`config.mk`:
```
export PLATFORM = ihp-sg13g2
export DESIGN_NAME = entropy_bit_sampler_flat
export DESIGN_NICKNAME = d
export VERILOG_FILES = /design/src/rtl/entropy_bit_sampler_if.sv /design/src/rtl/entropy_bit_sampler.sv /design/src/flat_wrapper.sv
export SDC_FILE = /design/constraint.sdc
export NUM_CORES = 1
export LEC_CHECK = 0
export ABC_CLOCK_PERIOD_IN_PS = 1120
export BUFFER_PORTS_ARGS = -buffer_cell sg13g2_buf_2
export CORE_MARGIN = 22
export CORE_UTILIZATION = 43
export CTS_CLUSTER_SIZE = 6
export DETAILED_ROUTE_END_ITERATION = 16
export GPL_TIMING_DRIVEN = 0
export PLACE_DENSITY = 0.65
export SLEW_MARGIN = 10
export SYNTH_ARGS = -nofsm -noshare
export SYNTH_HDL_FRONTEND = slang
export SYNTH_SLANG_ARGS = --single-unit
```
`constraint.sdc`:
```
create_clock -name clk -period 1.12 [get_ports clk]
set_input_delay 0.112 -clock clk [delete_from_list [all_inputs] [get_ports clk]]
set_output_delay 0.112 -clock clk [all_outputs]
set_load 0.03 [all_outputs]
```
`src/rtl/entropy_bit_sampler_if.sv`:
```
// Output stream of the entropy sampler: single-bit beats with sequence framing.
// master = sampler (drives the beat), slave = monobit counter (drives ready).
interface entropy_bit_sampler_if;
    logic out_valid;
    logic out_ready;
    logic out_bit;
    logic out_first;
    logic out_last;

    modport master (
        output out_valid,
        output out_bit,
        output out_first,
        output out_last,
        input  out_ready
    );

    modport slave (
        input  out_valid,
        input  out_bit,
        input  out_first,
        input  out_last,
        output out_ready
    );
endinterface

```
`src/rtl/entropy_bit_sampler.sv`:
```
// entropy_bit_sampler: synchronises an asynchronous entropy pin, samples it every
// SAMPLE_DIV clocks and frames the samples into SEQ_LEN-bit sequences delivered over
// a valid/ready stream with first/last markers.
// Optional feature: define VON_NEUMANN_EN to pair samples and apply von Neumann
// debiasing (01 -> 0, 10 -> 1, 00/11 discarded) before delivery.
module entropy_bit_sampler #(
    parameter int unsigned SAMPLE_DIV = 16,
    parameter int unsigned SEQ_LEN    = 128
) (
    input  logic                         clk,
    input  logic                         rst,
    input  logic                         en_i,
    input  logic                         raw_in_i,
    entropy_bit_sampler_if.master        out_if,
    output logic                         seq_done_o,
    output logic [7:0]                   seq_count_o,
    output logic                         overrun_o
);

    localparam int PW = (SAMPLE_DIV > 1) ? $clog2(SAMPLE_DIV) : 1;
    localparam int CW = $clog2(SEQ_LEN);

    logic          sync1_q, sync2_q;
    logic [PW-1:0] presc_q, presc_d;
    logic          tick;
    logic          cand_vld, cand_bit;
    logic          valid_q, valid_d;
    logic          bit_q, bit_d;
    logic [CW-1:0] cnt_q, cnt_d;
    logic          seq_done_q, seq_done_d;
    logic [7:0]    seq_count_q, seq_count_d;
    logic          overrun_q, overrun_d;
    logic          xfer;
`ifdef VON_NEUMANN_EN
    logic          pair_full_q, pair_full_d;
    logic          pair_bit_q, pair_bit_d;
`endif

    // Two-flop synchroniser for the asynchronous entropy pin.
    always_ff @(posedge clk or posedge rst) begin
        if (rst) begin
            sync1_q <= 1'b0;
            sync2_q <= 1'b0;
        end else begin
            sync1_q <= raw_in_i;
            sync2_q <= sync1_q;
        end
    end

    // Prescaler: tick on the last count of each SAMPLE_DIV window; held at 0 while disabled.
    always_comb begin
        tick    = en_i && (presc_q == PW'(SAMPLE_DIV - 1));
        presc_d = presc_q + PW'(1);
        if (!en_i || tick)
            presc_d = '0;
    end

    // Candidate generation: either every tick, or one candidate per unequal sample pair.
    always_comb begin
        cand_vld = 1'b0;
        cand_bit = sync2_q;
`ifdef VON_NEUMANN_EN
        pair_full_d = pair_full_q;
        pair_bit_d  = pair_bit_q;
        if (!en_i) begin
            pair_full_d = 1'b0;
        end else if (tick) begin
            if (!pair_full_q) begin
                pair_full_d = 1'b1;
                pair_bit_d  = sync2_q;
            end else begin
                // The first sample of an unequal pair is the debiased bit.
                pair_full_d = 1'b0;
                cand_vld    = (pair_bit_q != sync2_q);
                cand_bit    = pair_bit_q;
            end
        end
`else
        cand_vld = tick;
`endif
    end

    // Output register, bit counter and sequence bookkeeping next-state.
    always_comb begin
        xfer        = valid_q && out_if.out_ready;
        valid_d     = valid_q;
        bit_d       = bit_q;
        cnt_d       = cnt_q;
        seq_done_d  = 1'b0;
        seq_count_d = seq_count_q;
        overrun_d   = overrun_q;
        if (!en_i) begin
            // Abort: drop the pending beat and restart framing; counters that
            // describe history (seq_count, overrun) are kept.
            valid_d = 1'b0;
            cnt_d   = '0;
        end else begin
            if (xfer) begin
                valid_d = 1'b0;
                if (cnt_q == CW'(SEQ_LEN - 1)) begin
                    cnt_d       = '0;
                    seq_done_d  = 1'b1;
                    seq_count_d = seq_count_q + 8'd1;
                end else begin
                    cnt_d = cnt_q + CW'(1);
                end
            end
            if (cand_vld) begin
                // A beat leaving this cycle frees the single entry for the new candidate.
                if (!valid_q || xfer) begin
                    valid_d = 1'b1;
                    bit_d   = cand_bit;
                end else begin
                    overrun_d = 1'b1;
                end
            end
        end
    end

    // State registers.
    always_ff @(posedge clk or posedge rst) begin
        if (rst) begin
            presc_q     <= '0;
            valid_q     <= 1'b0;
            bit_q       <= 1'b0;
            cnt_q       <= '0;
            seq_done_q  <= 1'b0;
            seq_count_q <= 8'd0;
            overrun_q   <= 1'b0;
        end else begin
            presc_q     <= presc_d;
            valid_q     <= valid_d;
            bit_q       <= bit_d;
            cnt_q       <= cnt_d;
            seq_done_q  <= seq_done_d;
            seq_count_q <= seq_count_d;
            overrun_q   <= overrun_d;
        end
    end

`ifdef VON_NEUMANN_EN
    // Pair state for the debiaser.
    always_ff @(posedge clk or posedge rst) begin
        if (rst) begin
            pair_full_q <= 1'b0;
            pair_bit_q  <= 1'b0;
        end else begin
            pair_full_q <= pair_full_d;
            pair_bit_q  <= pair_bit_d;
        end
    end
`endif

    assign out_if.out_valid = valid_q;
    assign out_if.out_bit   = bit_q;
    assign out_if.out_first = valid_q && (cnt_q == '0);
    assign out_if.out_last  = valid_q && (cnt_q == CW'(SEQ_LEN - 1));
    assign seq_done_o       = seq_done_q;
    assign seq_count_o      = seq_count_q;
    assign overrun_o        = overrun_q;

endmodule
```
`src/flat_wrapper.sv`:
```
// flat-port wrapper written by rule: the top's interface ports become plain ports
module entropy_bit_sampler_flat 
#(
    parameter int unsigned SAMPLE_DIV = 16,
    parameter int unsigned SEQ_LEN    = 128
)
  (clk, rst, en_i, raw_in_i, seq_done_o, seq_count_o, overrun_o, out_if_out_valid, out_if_out_bit, out_if_out_first, out_if_out_last, out_if_out_ready);
  entropy_bit_sampler_if out_if_i ();
  input  logic clk;
  input  logic rst;
  input  logic en_i;
  input  logic raw_in_i;
  output logic seq_done_o;
  output logic [7:0] seq_count_o;
  output logic overrun_o;
  output wire logic [$bits(out_if_i.out_valid)-1:0] out_if_out_valid;
  output wire logic [$bits(out_if_i.out_bit)-1:0] out_if_out_bit;
  output wire logic [$bits(out_if_i.out_first)-1:0] out_if_out_first;
  output wire logic [$bits(out_if_i.out_last)-1:0] out_if_out_last;
  input wire logic [$bits(out_if_i.out_ready)-1:0] out_if_out_ready;
  assign out_if_out_valid = out_if_i.out_valid;
  assign out_if_out_bit = out_if_i.out_bit;
  assign out_if_out_first = out_if_i.out_first;
  assign out_if_out_last = out_if_i.out_last;
  assign out_if_i.out_ready = out_if_out_ready;
  entropy_bit_sampler #(.SAMPLE_DIV(SAMPLE_DIV), .SEQ_LEN(SEQ_LEN)) u_core (.clk(clk), .rst(rst), .en_i(en_i), .raw_in_i(raw_in_i), .out_if(out_if_i), .seq_done_o(seq_done_o), .seq_count_o(seq_count_o), .overrun_o(overrun_o));
endmodule
```
==> results of run 1 <==
==> power by group through the flow <==
stage | clock (mW) | sequential [mW] | combinational, mW
2_1_floorplan | 0 | 1.23 | 0.0188
3_3_place_gp | 0 | 1.23 | 0.0301
3_5_place_dp | 0 | 1.23 | 0.0347
4_1_cts | 0.295 | 1.21 | 0.0369
5_1_grt | 0.322 | 1.21 | 0.0408
6_report | 0.284 | 1.21 | 0.0362
==> kinds of logic after synthesis <==
logic type	after synthesis
flops	25
compound gates	2
xor+xnor	18
mux	1
simple gates	42
buf+inv	2
==> area by class of cell <==
type | count | area, sq um
Multi-Input combinational cell | 63 | 724
Clock buffer | 5 | 45.4
Timing Repair Buffer | 32 | 281
Buffer | 1 | 7.26
Sequential cell | 25 | 1230
Inverter | 1 | 5.44
Fill cell | 237 | 2010
Clock inverter | 3 | 16.3
==> worst max-delay path: stages (launching register included) <==
cell      delay (ps)
dfrbpq_2         230
nand4_1          170
nor4_2           200
buf_4            160
and3_1           130
xor2_1            90
==> worst paths after layout <==
check | startpoint | endpoint | slack, ps | cells past startpoint
worst max-delay path | u_core.out_if.out_valid | u_core.seq_count_o[7] | 30 | 5
worst min-delay path | en_i | u_core.presc_q[0] | 100 | 2
min in group asynchronous | rst | u_core.presc_q[2] | 280 | 3
worst min register to register | u_core.sync1_q | u_core.cand_bit | 210 | 0
max in group asynchronous | rst | u_core.seq_count_o[4] | 510 | 4
worst max register to register | u_core.out_if.out_valid | u_core.seq_count_o[7] | 30 | 5
==> cells in the final DEF (no fill, tap or decap) <==
cell / n
nand2b_1: 1
or4_1: 1
nand3_1: 3
nor3_1: 2
xor2_1: 6
and3_1: 4
dfrbpq_2: 4
inv_1: 4
buf_4: 1
nand2_1: 8
buf_1: 13
nor4_2: 1
nand2_2: 1
a21o_1: 2
nor4_1: 1
dfrbpq_1: 21
and2_1: 10
buf_2: 23
and4_1: 2
nor2_1: 1
nand4_1: 4
nor2b_1: 3
mux2_1: 1
xnor2_1: 12
dlygate4sd3_1: 1
==> cells in the mapped netlist (all sizes together) <==
master,number,share of area (%)
mux2,1,0.93
nand2b,1,0.46
nor2b,3,1.4
inv,1,0.28
and3,4,2.6
and4,2,1.5
nand3,3,1.4
nand2,9,3.3
xor2,6,4.4
and2,10,4.6
nor2,1,0.37
dfrbpq,25,63
nor3,2,0.93
buf,1,0.37
nand4,4,2.2
a21o,2,1.3
xnor2,12,8.9
nor4,2,1.7
or4,1,0.74
==> through the flow <==
stage | setup slack, ps | instance area (sq um) | TNS (ps) | hold WS [ps]
floorplan | -55.2 | 1960 | -127 | 144
global placement | -181 | 2120 | -985 | 187
detailed placement | -104 | 2170 | -368 | 186
finish | 29.4 | 2310 | 0 | 103
CTS | 10.1 | 2250 | 0 | 98.5
global route | -55.9 | 2310 | -199 | 84.7
==> state kept, by name, summed over array words and instances (netlist names) <==
signal and flops:
u_core.out_if.out_bit 1, u_core.out_if.out_valid 1, u_core.presc_q 4, u_core.cnt_q 7, u_core.cand_bit 1, u_core.seq_done_o 1
u_core.seq_count_o 8, u_core.sync1_q 1, u_core.overrun_o 1
==> layer usage <==
| layer | up-vias | part of all wire [%] | global-route usage [%] |
|---|---|---|---|
| Metal1 | 405 | - | - |
| Metal2 | 350 | 57 | 8.66 |
| Metal5 | - | 0 | 0 |
| Metal4 | 0 | 0.067 | 0 |
| Metal3 | 2 | 43 | 5.23 |
==> what timing repair did <==
item / 4_1_cts / 5_1_grt
setup buffers: 1 / 6
hold buffers: 1 / 0
endpoints found under the setup margin: 7 / 7
pin swaps: 1 / 3
hold endpoints to repair: 1 / 0
resized for setup: 1 / 5
==> impl_results.md, run 1 <==
- Main combinational cell family by area after synthesis: simple AND/OR/NAND/NOR gates
- 1st-iter DRT viols: 28
- Cell area after technology mapping: 0.00196 sq mm
- Total GRT Usage: 3.36%
- Final hold violations: 0
- Slew Limit Fails: 0
- Mux cell area share after synthesis: 0.927%
- Largest net degree at the start of global routing: 9
- Power density cells: 662 mW/mm^2
- Metal3 WL: 1300 um
- Die area: 0.0124 sq mm
- Core box area: 0.00432 sq mm
- Final non-filler cell total: 130
- TritonCTS clock tree: done
- Global route overflow: 0
- Logic pwr share: 2.4%
- Synth-to-Final Area Change: 18.1%
- Row cnt: 17
- Status: finished, final reports clean
- First-pass GRT wire length: 4560 um
- Clk slew on worst S/H paths: 70 ps
- Max Root-Sink Buffers: 2
- Port Buffers: 18
- Vias in the first global route: 742
- Worst skew pair latency: 200 ps
- Clock root buffer: buf_2
- Synth warnings: 1
- Slew @ Worst Pin: 234 ps
- Clock buffer count from CTS: 5
- Crit Path Class: flop to flop
- H-tree depth: 2
- Pre-Repair DR Iteration Count: 4
- Synth Area per Inst: 21.8 sq um
- Power Total: 1.53 mW
- Worst Clk Skew: 8.11 ps
- Die width: 111 um
- Hpwl dp: 2190 um
- Final setup violation count: 0
- Sw Ratio: 13.9%
- CTS sink cnt: 25
- Max_slew headroom: 90.7%
- Syn nets: 95
- Pins over their fanout limit: 0
- Via density: 5.82
- # DRC: 0
- Max_cap viols: 0
- Routed Wire Length: 3000 um
- XOR/XNOR Fraction of Synth Area: 13.3%
- Critical Path Start Type: flop
- RSZ-0062 raised after global routing: yes
- Compound-Gate Fraction of Synth Area: 1.30%
- Pleak: 137 nW
- Max Freq: 0.917 GHz
- Sequential power share: 79.1%
- Initial antenna violation count: 0
- Synth Register Bits: 25
- Routed vias: 757
- Layout cell share with drive strength beyond 1: 23.1%
- WP data required: 1200 ps
- Diodes inserted: 0
- Well-Tap Cells: 0
- CP max FO: 8
- Crit path time final: 1090 ps
- Final #Nets: 134
- Library cells used by synthesis: 20
- Fin util: 53.5%
- Placer's final routability congestion estimate: 0.480
- Switch Pwr: 0.212 mW
- Final ANT Viol Nets: 0
- DRT Metal2 WL: 1700 um
- CP Capture Type: flop
- Die height: 111 um
- IO Count: 19
- Simple-gate share of the synthesized area: 21.2%
- Clk pwr share: 18.6%
- DP Cell Count: 114
- Internal power: 1.32 mW
- Gate count of the mapped netlist: 90
- VDD IR max: 6.27 mV
- Wire length per cell: 23.1 um
- Initial Util: 45.3%
- Arrival @ worst endpoint: 1170 ps
- Post-synthesis sequential area ratio: 62.6%
- Period Utilization, post-route: 97.4%
- HP Class: input port to flop
- Detail Route Metal4 WL: 2 um
Note: power is estimated with default switching activity, not from simulation.
==> inputs of run 2 (changes only) <==
- ABC_CLOCK_PERIOD_IN_PS: 1120 -> 1410
- BUFFER_PORTS_ARGS: -buffer_cell sg13g2_buf_2 -> -buffer_cell sg13g2_buf_4
- PLACE_DENSITY: 0.65 -> 0.62
- clock period: 1.12 -> 1.41 ns (I/O delays scaled with it)
==> run 2 against run 1 <==
- worst hold slack improved by 4.4 ps
- core utilization increased by 1.2 points
- clock power decreased by 23%
- setup slack improved by 110 ps
- critical path type unchanged
- largest cell class unchanged
==> impl_results.md, run 2 (synthesis gave the netlist of run 1 again) <==
- Largest stage delay, worst path: 270 ps
- Row cnt: 17
- Global route overflow: 0
- TNS Setup: 0 ps
- WP data required: 1500 ps
- Final hold violations: 0
- CP most frequent cell: nand4_1
- Internal power: 1.05 mW
- FILL cells: 238
- Clk pwr share: 18.2%
- CP Capture Type: flop
- Initial Util: 45.3%
- Setup slack at placement: 60.9 ps
- Fin util: 54.7%
- VDD IR max: 4.22 mV
- Pre-Repair DR Iteration Count: 4
- Max_cap viols: 0
- Via density: 5.52
- CP max FO: 8
- H-tree depth: 2
- Final #Nets: 130
- Final setup violation count: 0
- Well-Tap Cells: 0
- Status: finished, final reports clean
- Design area: 0.00236 sq mm
- Slew @ Worst Pin: 229 ps
- Crit Path Class: flop to flop
- 1st-iter DRT viols: 19
- HP Class: input port to flop
- # DRC: 0
- Placement Cell Area: 0.00227 sq mm
- Core box area: 0.00432 sq mm
- Die area: 0.0124 sq mm
- Placer's final routability congestion estimate: 0.482
- IO Count: 19
- Vias in the first global route: 783
- First-pass GRT wire length: 4740 um
- Synth-to-Final Area Change: 20.8%
- Wire length per cell: 22.3 um
- Power density cells: 513 mW/mm^2
- Sequential power share: 79.2%
- Switch Pwr: 0.163 mW
- Clk slew on worst S/H paths: 80 ps
- Crit-path cells: nand4_1 > buf_2 > nor4_2 > buf_1 > nand4_1 > xnor2_1
- Routed vias: 696
- Clock buffer count from CTS: 5
- Diodes inserted: 0
- Clock root buffer: buf_2
- Die height: 111 um
- Arrival @ worst endpoint: 1360 ps
- Pleak: 135 nW
- Slew Limit Fails: 0
- Total GRT Usage: 3.54%
- TritonCTS clock tree: done
- Sw Ratio: 13.5%
- FF/Latch Area: 0.00122 sq mm
- Crit path time final: 1270 ps
- Most common cell after layout, fill and taps aside: dfrbpq_1
- Logic pwr share: 2.6%
- Port Buffers: 18
- CTS resizes: 0
- RSZ-0062 raised after global routing: no
- Routed Wire Length: 2810 um
- Critical Path Start Type: flop
- Worst skew pair latency: 200 ps
- Hpwl dp: 2170 um
- Period Utilization, post-route: 89.9%
- Pins over their fanout limit: 0
- Worst Clk Skew: 6.31 ps
- Max Root-Sink Buffers: 2
- Initial antenna violation count: 0
- Die width: 111 um
- Layout cell share with drive strength beyond 1: 19.8%
- Max Freq: 0.789 GHz
- Max_slew headroom: 90.8%
- Final ANT Viol Nets: 0
- CTS sink cnt: 25
- Number of flip-flops in the largest register: 8
- CP max-delay cell: dfrbpq_1
- Largest net degree at the start of global routing: 9
- Footprint of the multi-input gates: 720 sq um
- Most frequent cells in the layout: 25 x dfrbpq_1, 18 x buf_4, 12 x xnor2_1
- Post-route setup slack: 142 ps
==> run 2: final cells by class <==
cell class	count	share of cell area (%)
Sequential cell	25	51.8
Multi-Input combinational cell	63	30.5
Timing Repair Buffer	28	14.6
Clock buffer	5	1.92
Clock inverter	3	0.691
Buffer	1	0.307
Inverter	1	0.230
==> run 2: power by group through the flow <==
stage	Combinational, mW	Sequential [mW]	Clock [mW]
detailed placement	0.0307	0.981	0
global placement	0.0264	0.981	0
global route	0.0356	0.959	0.251
CTS	0.0309	0.960	0.228
finish	0.0317	0.961	0.220
floorplan	0.0150	0.980	0
==> run 2: metal layers <==
layer	routed length (um)	track usage (%)	vias up
Metal2	1570	9.05	295
Metal4	33	0	0
Metal3	1200	5.55	5
Metal5	0	0	-
Metal1	-	-	396
==> run 2: worst paths after layout <==
path	start	to	slack [ps]	cells after the start
min reg2reg	u_core.sync1_q	u_core.cand_bit	210	0
min in group asynchronous	rst	u_core.seq_count_o[4]	390	4
min	en_i	u_core.presc_q[0]	110	2
max	u_core.out_if.out_valid	u_core.seq_count_o[5]	140	6
max reg2reg	u_core.out_if.out_valid	u_core.seq_count_o[5]	140	6
max in group asynchronous	rst	u_core.cnt_q[0]	880	4
==> run 2: critical path: cells and delay by family (launching register included) <==
kind | cells | cell delay, ps
xor+xnor | 1 | 110
simple gates | 3 | 470
buf+inv | 2 | 320
flops | 1 | 270
==> run 2: repair_timing <==
item / CTS / global route
hold buffers: 0 / 1
setup endpoints to repair: 0 / 5
endpoints found under the hold margin: 0 / 1
setup buffers: 0 / 2
==> run 2: metrics by stage <==
step           hold WS [ps]  cells  power (mW)
6_report                107    126        1.21
5_1_grt                80.2    126        1.25
4_1_cts                17.8    123        1.22
3_5_place_dp            190    115        1.01
3_3_place_gp            187    108        1.01
2_1_floorplan           173     90       0.995
==> inputs of run 3 (changes only) <==
- ABC_AREA: unset -> 1
- ABC_CLOCK_PERIOD_IN_PS: 1410 -> 1600
- clock period: 1.41 -> 1.6 ns (I/O delays scaled with it)
==> run 3 against run 2 <==
- via count increased by 28%
- critical path type unchanged
- critical endpoint is now u_core.seq_count_o[3]
- register-to-register slack improved by 190 ps
- design area increased by 3.8%
- sequential share of layout area decreased by 1.9 points
==> impl_results.md, run 3 <==
- Crit-path cells: nand2_1 > inv_2 > nand3_1 > nor2_2 > buf_8 > buf_1 > nand2_1 > o21ai_1
- Synth Area per Inst: 16.5 sq um
- Final non-filler cell total: 159
- Synth-to-Final Area Change: 18.0%
- FILL cells: 275
- Max_cap viols: 0
- Max_slew headroom: 90.7%
- HP Class: input port to flop
- Library cells used by synthesis: 22
- Slew @ Worst Pin: 234 ps
- Final ANT Viol Nets: 0
- Status: finished, final reports clean
- VDD IR max: 2.27 mV
- Well-Tap Cells: 0
- Final #Nets: 163
- Worst Clk Skew: 5.26 ps
- Clock root buffer: buf_2
- Global route overflow: 0
- Most frequent cells after synthesis: 25 x dfrbpq_1, 19 x nand2_1, 19 x nor2_1, 14 x inv_1, 8 x nor3_1
- CTS sink cnt: 25
- Port Buffers: 18
- Footprint of the multi-input gates: 740 sq um
- Synth warnings: 1
- Crit Path Class: flop to flop
- DP Cell Count: 151
- IO Count: 19
- Synth Register Bits: 25
- Via density: 5.58
- Die area: 0.0129 sq mm
- CP most frequent cell: nand2_1
- Number of flip-flops in the largest register: 8
- RSZ-0062 raised after global routing: no
- R2r setup slk: 340 ps
- Synth top area share: 58.9%
- Most common cell after layout, fill and taps aside: dfrbpq_1
- CP max-delay cell: dfrbpq_1
- Hpwl dp: 2580 um
- Total GRT Usage: 3.89%
- Power density cells: 435 mW/mm^2
- Pleak: 152 nW
- First-pass GRT wire length: 5340 um
- Max Root-Sink Buffers: 2
- Min Hold Slack: 31.3 ps
- 1st-iter DRT viols: 42
- FF/Latch Area: 0.00122 sq mm
- Most frequent cells in the layout: 25 x dfrbpq_1, 19 x nand2_1, 19 x nor2_1
- Worst skew pair latency: 210 ps
- Area contributors post-synth: dfrbpq_1 59%, nand2_1 6.6%, nor2_1 6.6%
- Syn nets: 131
- Arrival @ worst endpoint: 1350 ps
- Post-synthesis sequential area ratio: 58.9%
- Synth Flop Type: dfrbpq_1
- Gate count of the mapped netlist: 126
- Diodes inserted: 0
- TNS Setup: 0 ps
- CP Capture Type: flop
- Die height: 114 um
- Die width: 114 um
- Layout cell share with drive strength beyond 1: 19.5%
- Wire length per cell: 20.2 um
- CTS resizes: 0
- Placer's final routability congestion estimate: 0.486
- Max Freq: 0.791 GHz
- Final setup violation count: 0
- Final hold violations: 0
- WP data required: 1680 ps
- Pre-Repair DR Iteration Count: 4
- Clk slew on worst S/H paths: 80 ps
- Slew Limit Fails: 0
- Pins over their fanout limit: 0
- Initial antenna violation count: 0
- Post-synth top area cell: dfrbpq_1
- Largest stage delay, worst path: 240 ps
- TritonCTS clock tree: done
- Largest net degree at the start of global routing: 9
- Critical Path Start Type: flop
- Fin util: 52.2%
- H-tree depth: 2
- Cell area after technology mapping: 0.00208 sq mm
- CP max FO: 8
- Core box area: 0.00470 sq mm
- Crit path time final: 1260 ps
- Vias in the first global route: 913
- # hold bufs at CTS: 0
- Most frequent cell after synthesis: dfrbpq_1
- Initial Util: 44.2%
- Routed Wire Length: 3210 um
- Routed vias: 888
- Period Utilization, post-route: 79.0%
- Row cnt: 18
- Post-CTS setup buffers: 0
- # DRC: 0
- Clock buffer count from CTS: 5
run 3: final timing paths:
check,start,end,cells past startpoint
max,u_core.out_if.out_valid,u_core.seq_count_o[3],8
min,raw_in_i,u_core.sync1_q,1
max reg2reg,u_core.out_if.out_valid,u_core.seq_count_o[3],8
min reg2reg,u_core.sync1_q,u_core.cand_bit,0
max in group asynchronous,rst,u_core.cand_bit,4
min in group asynchronous,rst,u_core.overrun_o,4
run 3: cell type report:
cell class	instances	share of cell area, %
repair buffers	25	12.7
flip-flops and latches	25	49.9
inverters	15	3.40
multi-input cells	84	30.2
clock buffers	5	1.85
plain buffers	2	1.26
clock inverters	3	0.666
run 3: kinds of logic (layout without fill, tap and decap cells):
family | Yosys count | count (layout) | synth area share [%]
xor+xnor | 4 | 4 | 2.79
simple gates | 68 | 68 | 27.1
flops | 25 | 25 | 58.9
compound gates | 12 | 12 | 5.67
buf+inv | 17 | 50 | 5.50
run 3: power breakdown:
part / total (mW) / internal [mW] / switching, mW
clock: 0.202 / 0.0685 / 0.133
combinational: 0.0255 / 0.00986 / 0.0157
sequential: 0.840 / 0.838 / 0.00195
total: 1.07 / 0.917 / 0.151
run 3: metrics by stage:
step           instance area, sq um  worst slack [ps]  power [mW]
3_5_place_dp                   2390               343       0.884
3_3_place_gp                   2340               548       0.880
5_1_grt                        2450               213        1.10
4_1_cts                        2450               323        1.07
6_report                       2450               336        1.07
2_1_floorplan                  2080               594       0.870
run 3: critical path, delay by kind of cell, from the launching register on:
family	cells	cell delay [ps]
and+or+nand+nor	4	510
DFF	1	240
AOI/OAI and AO/OA	1	40
buffers and inverters	3	350
run 3: layer usage:
layer | global-route usage (%) | wire [um] | vias up
Metal1 | - | - | 483
Metal3 | 5.59 | 1310 | 6
Metal4 | 0 | 21 | 0
Metal5 | 0 | 0 | -
Metal2 | 10.7 | 1880 | 399
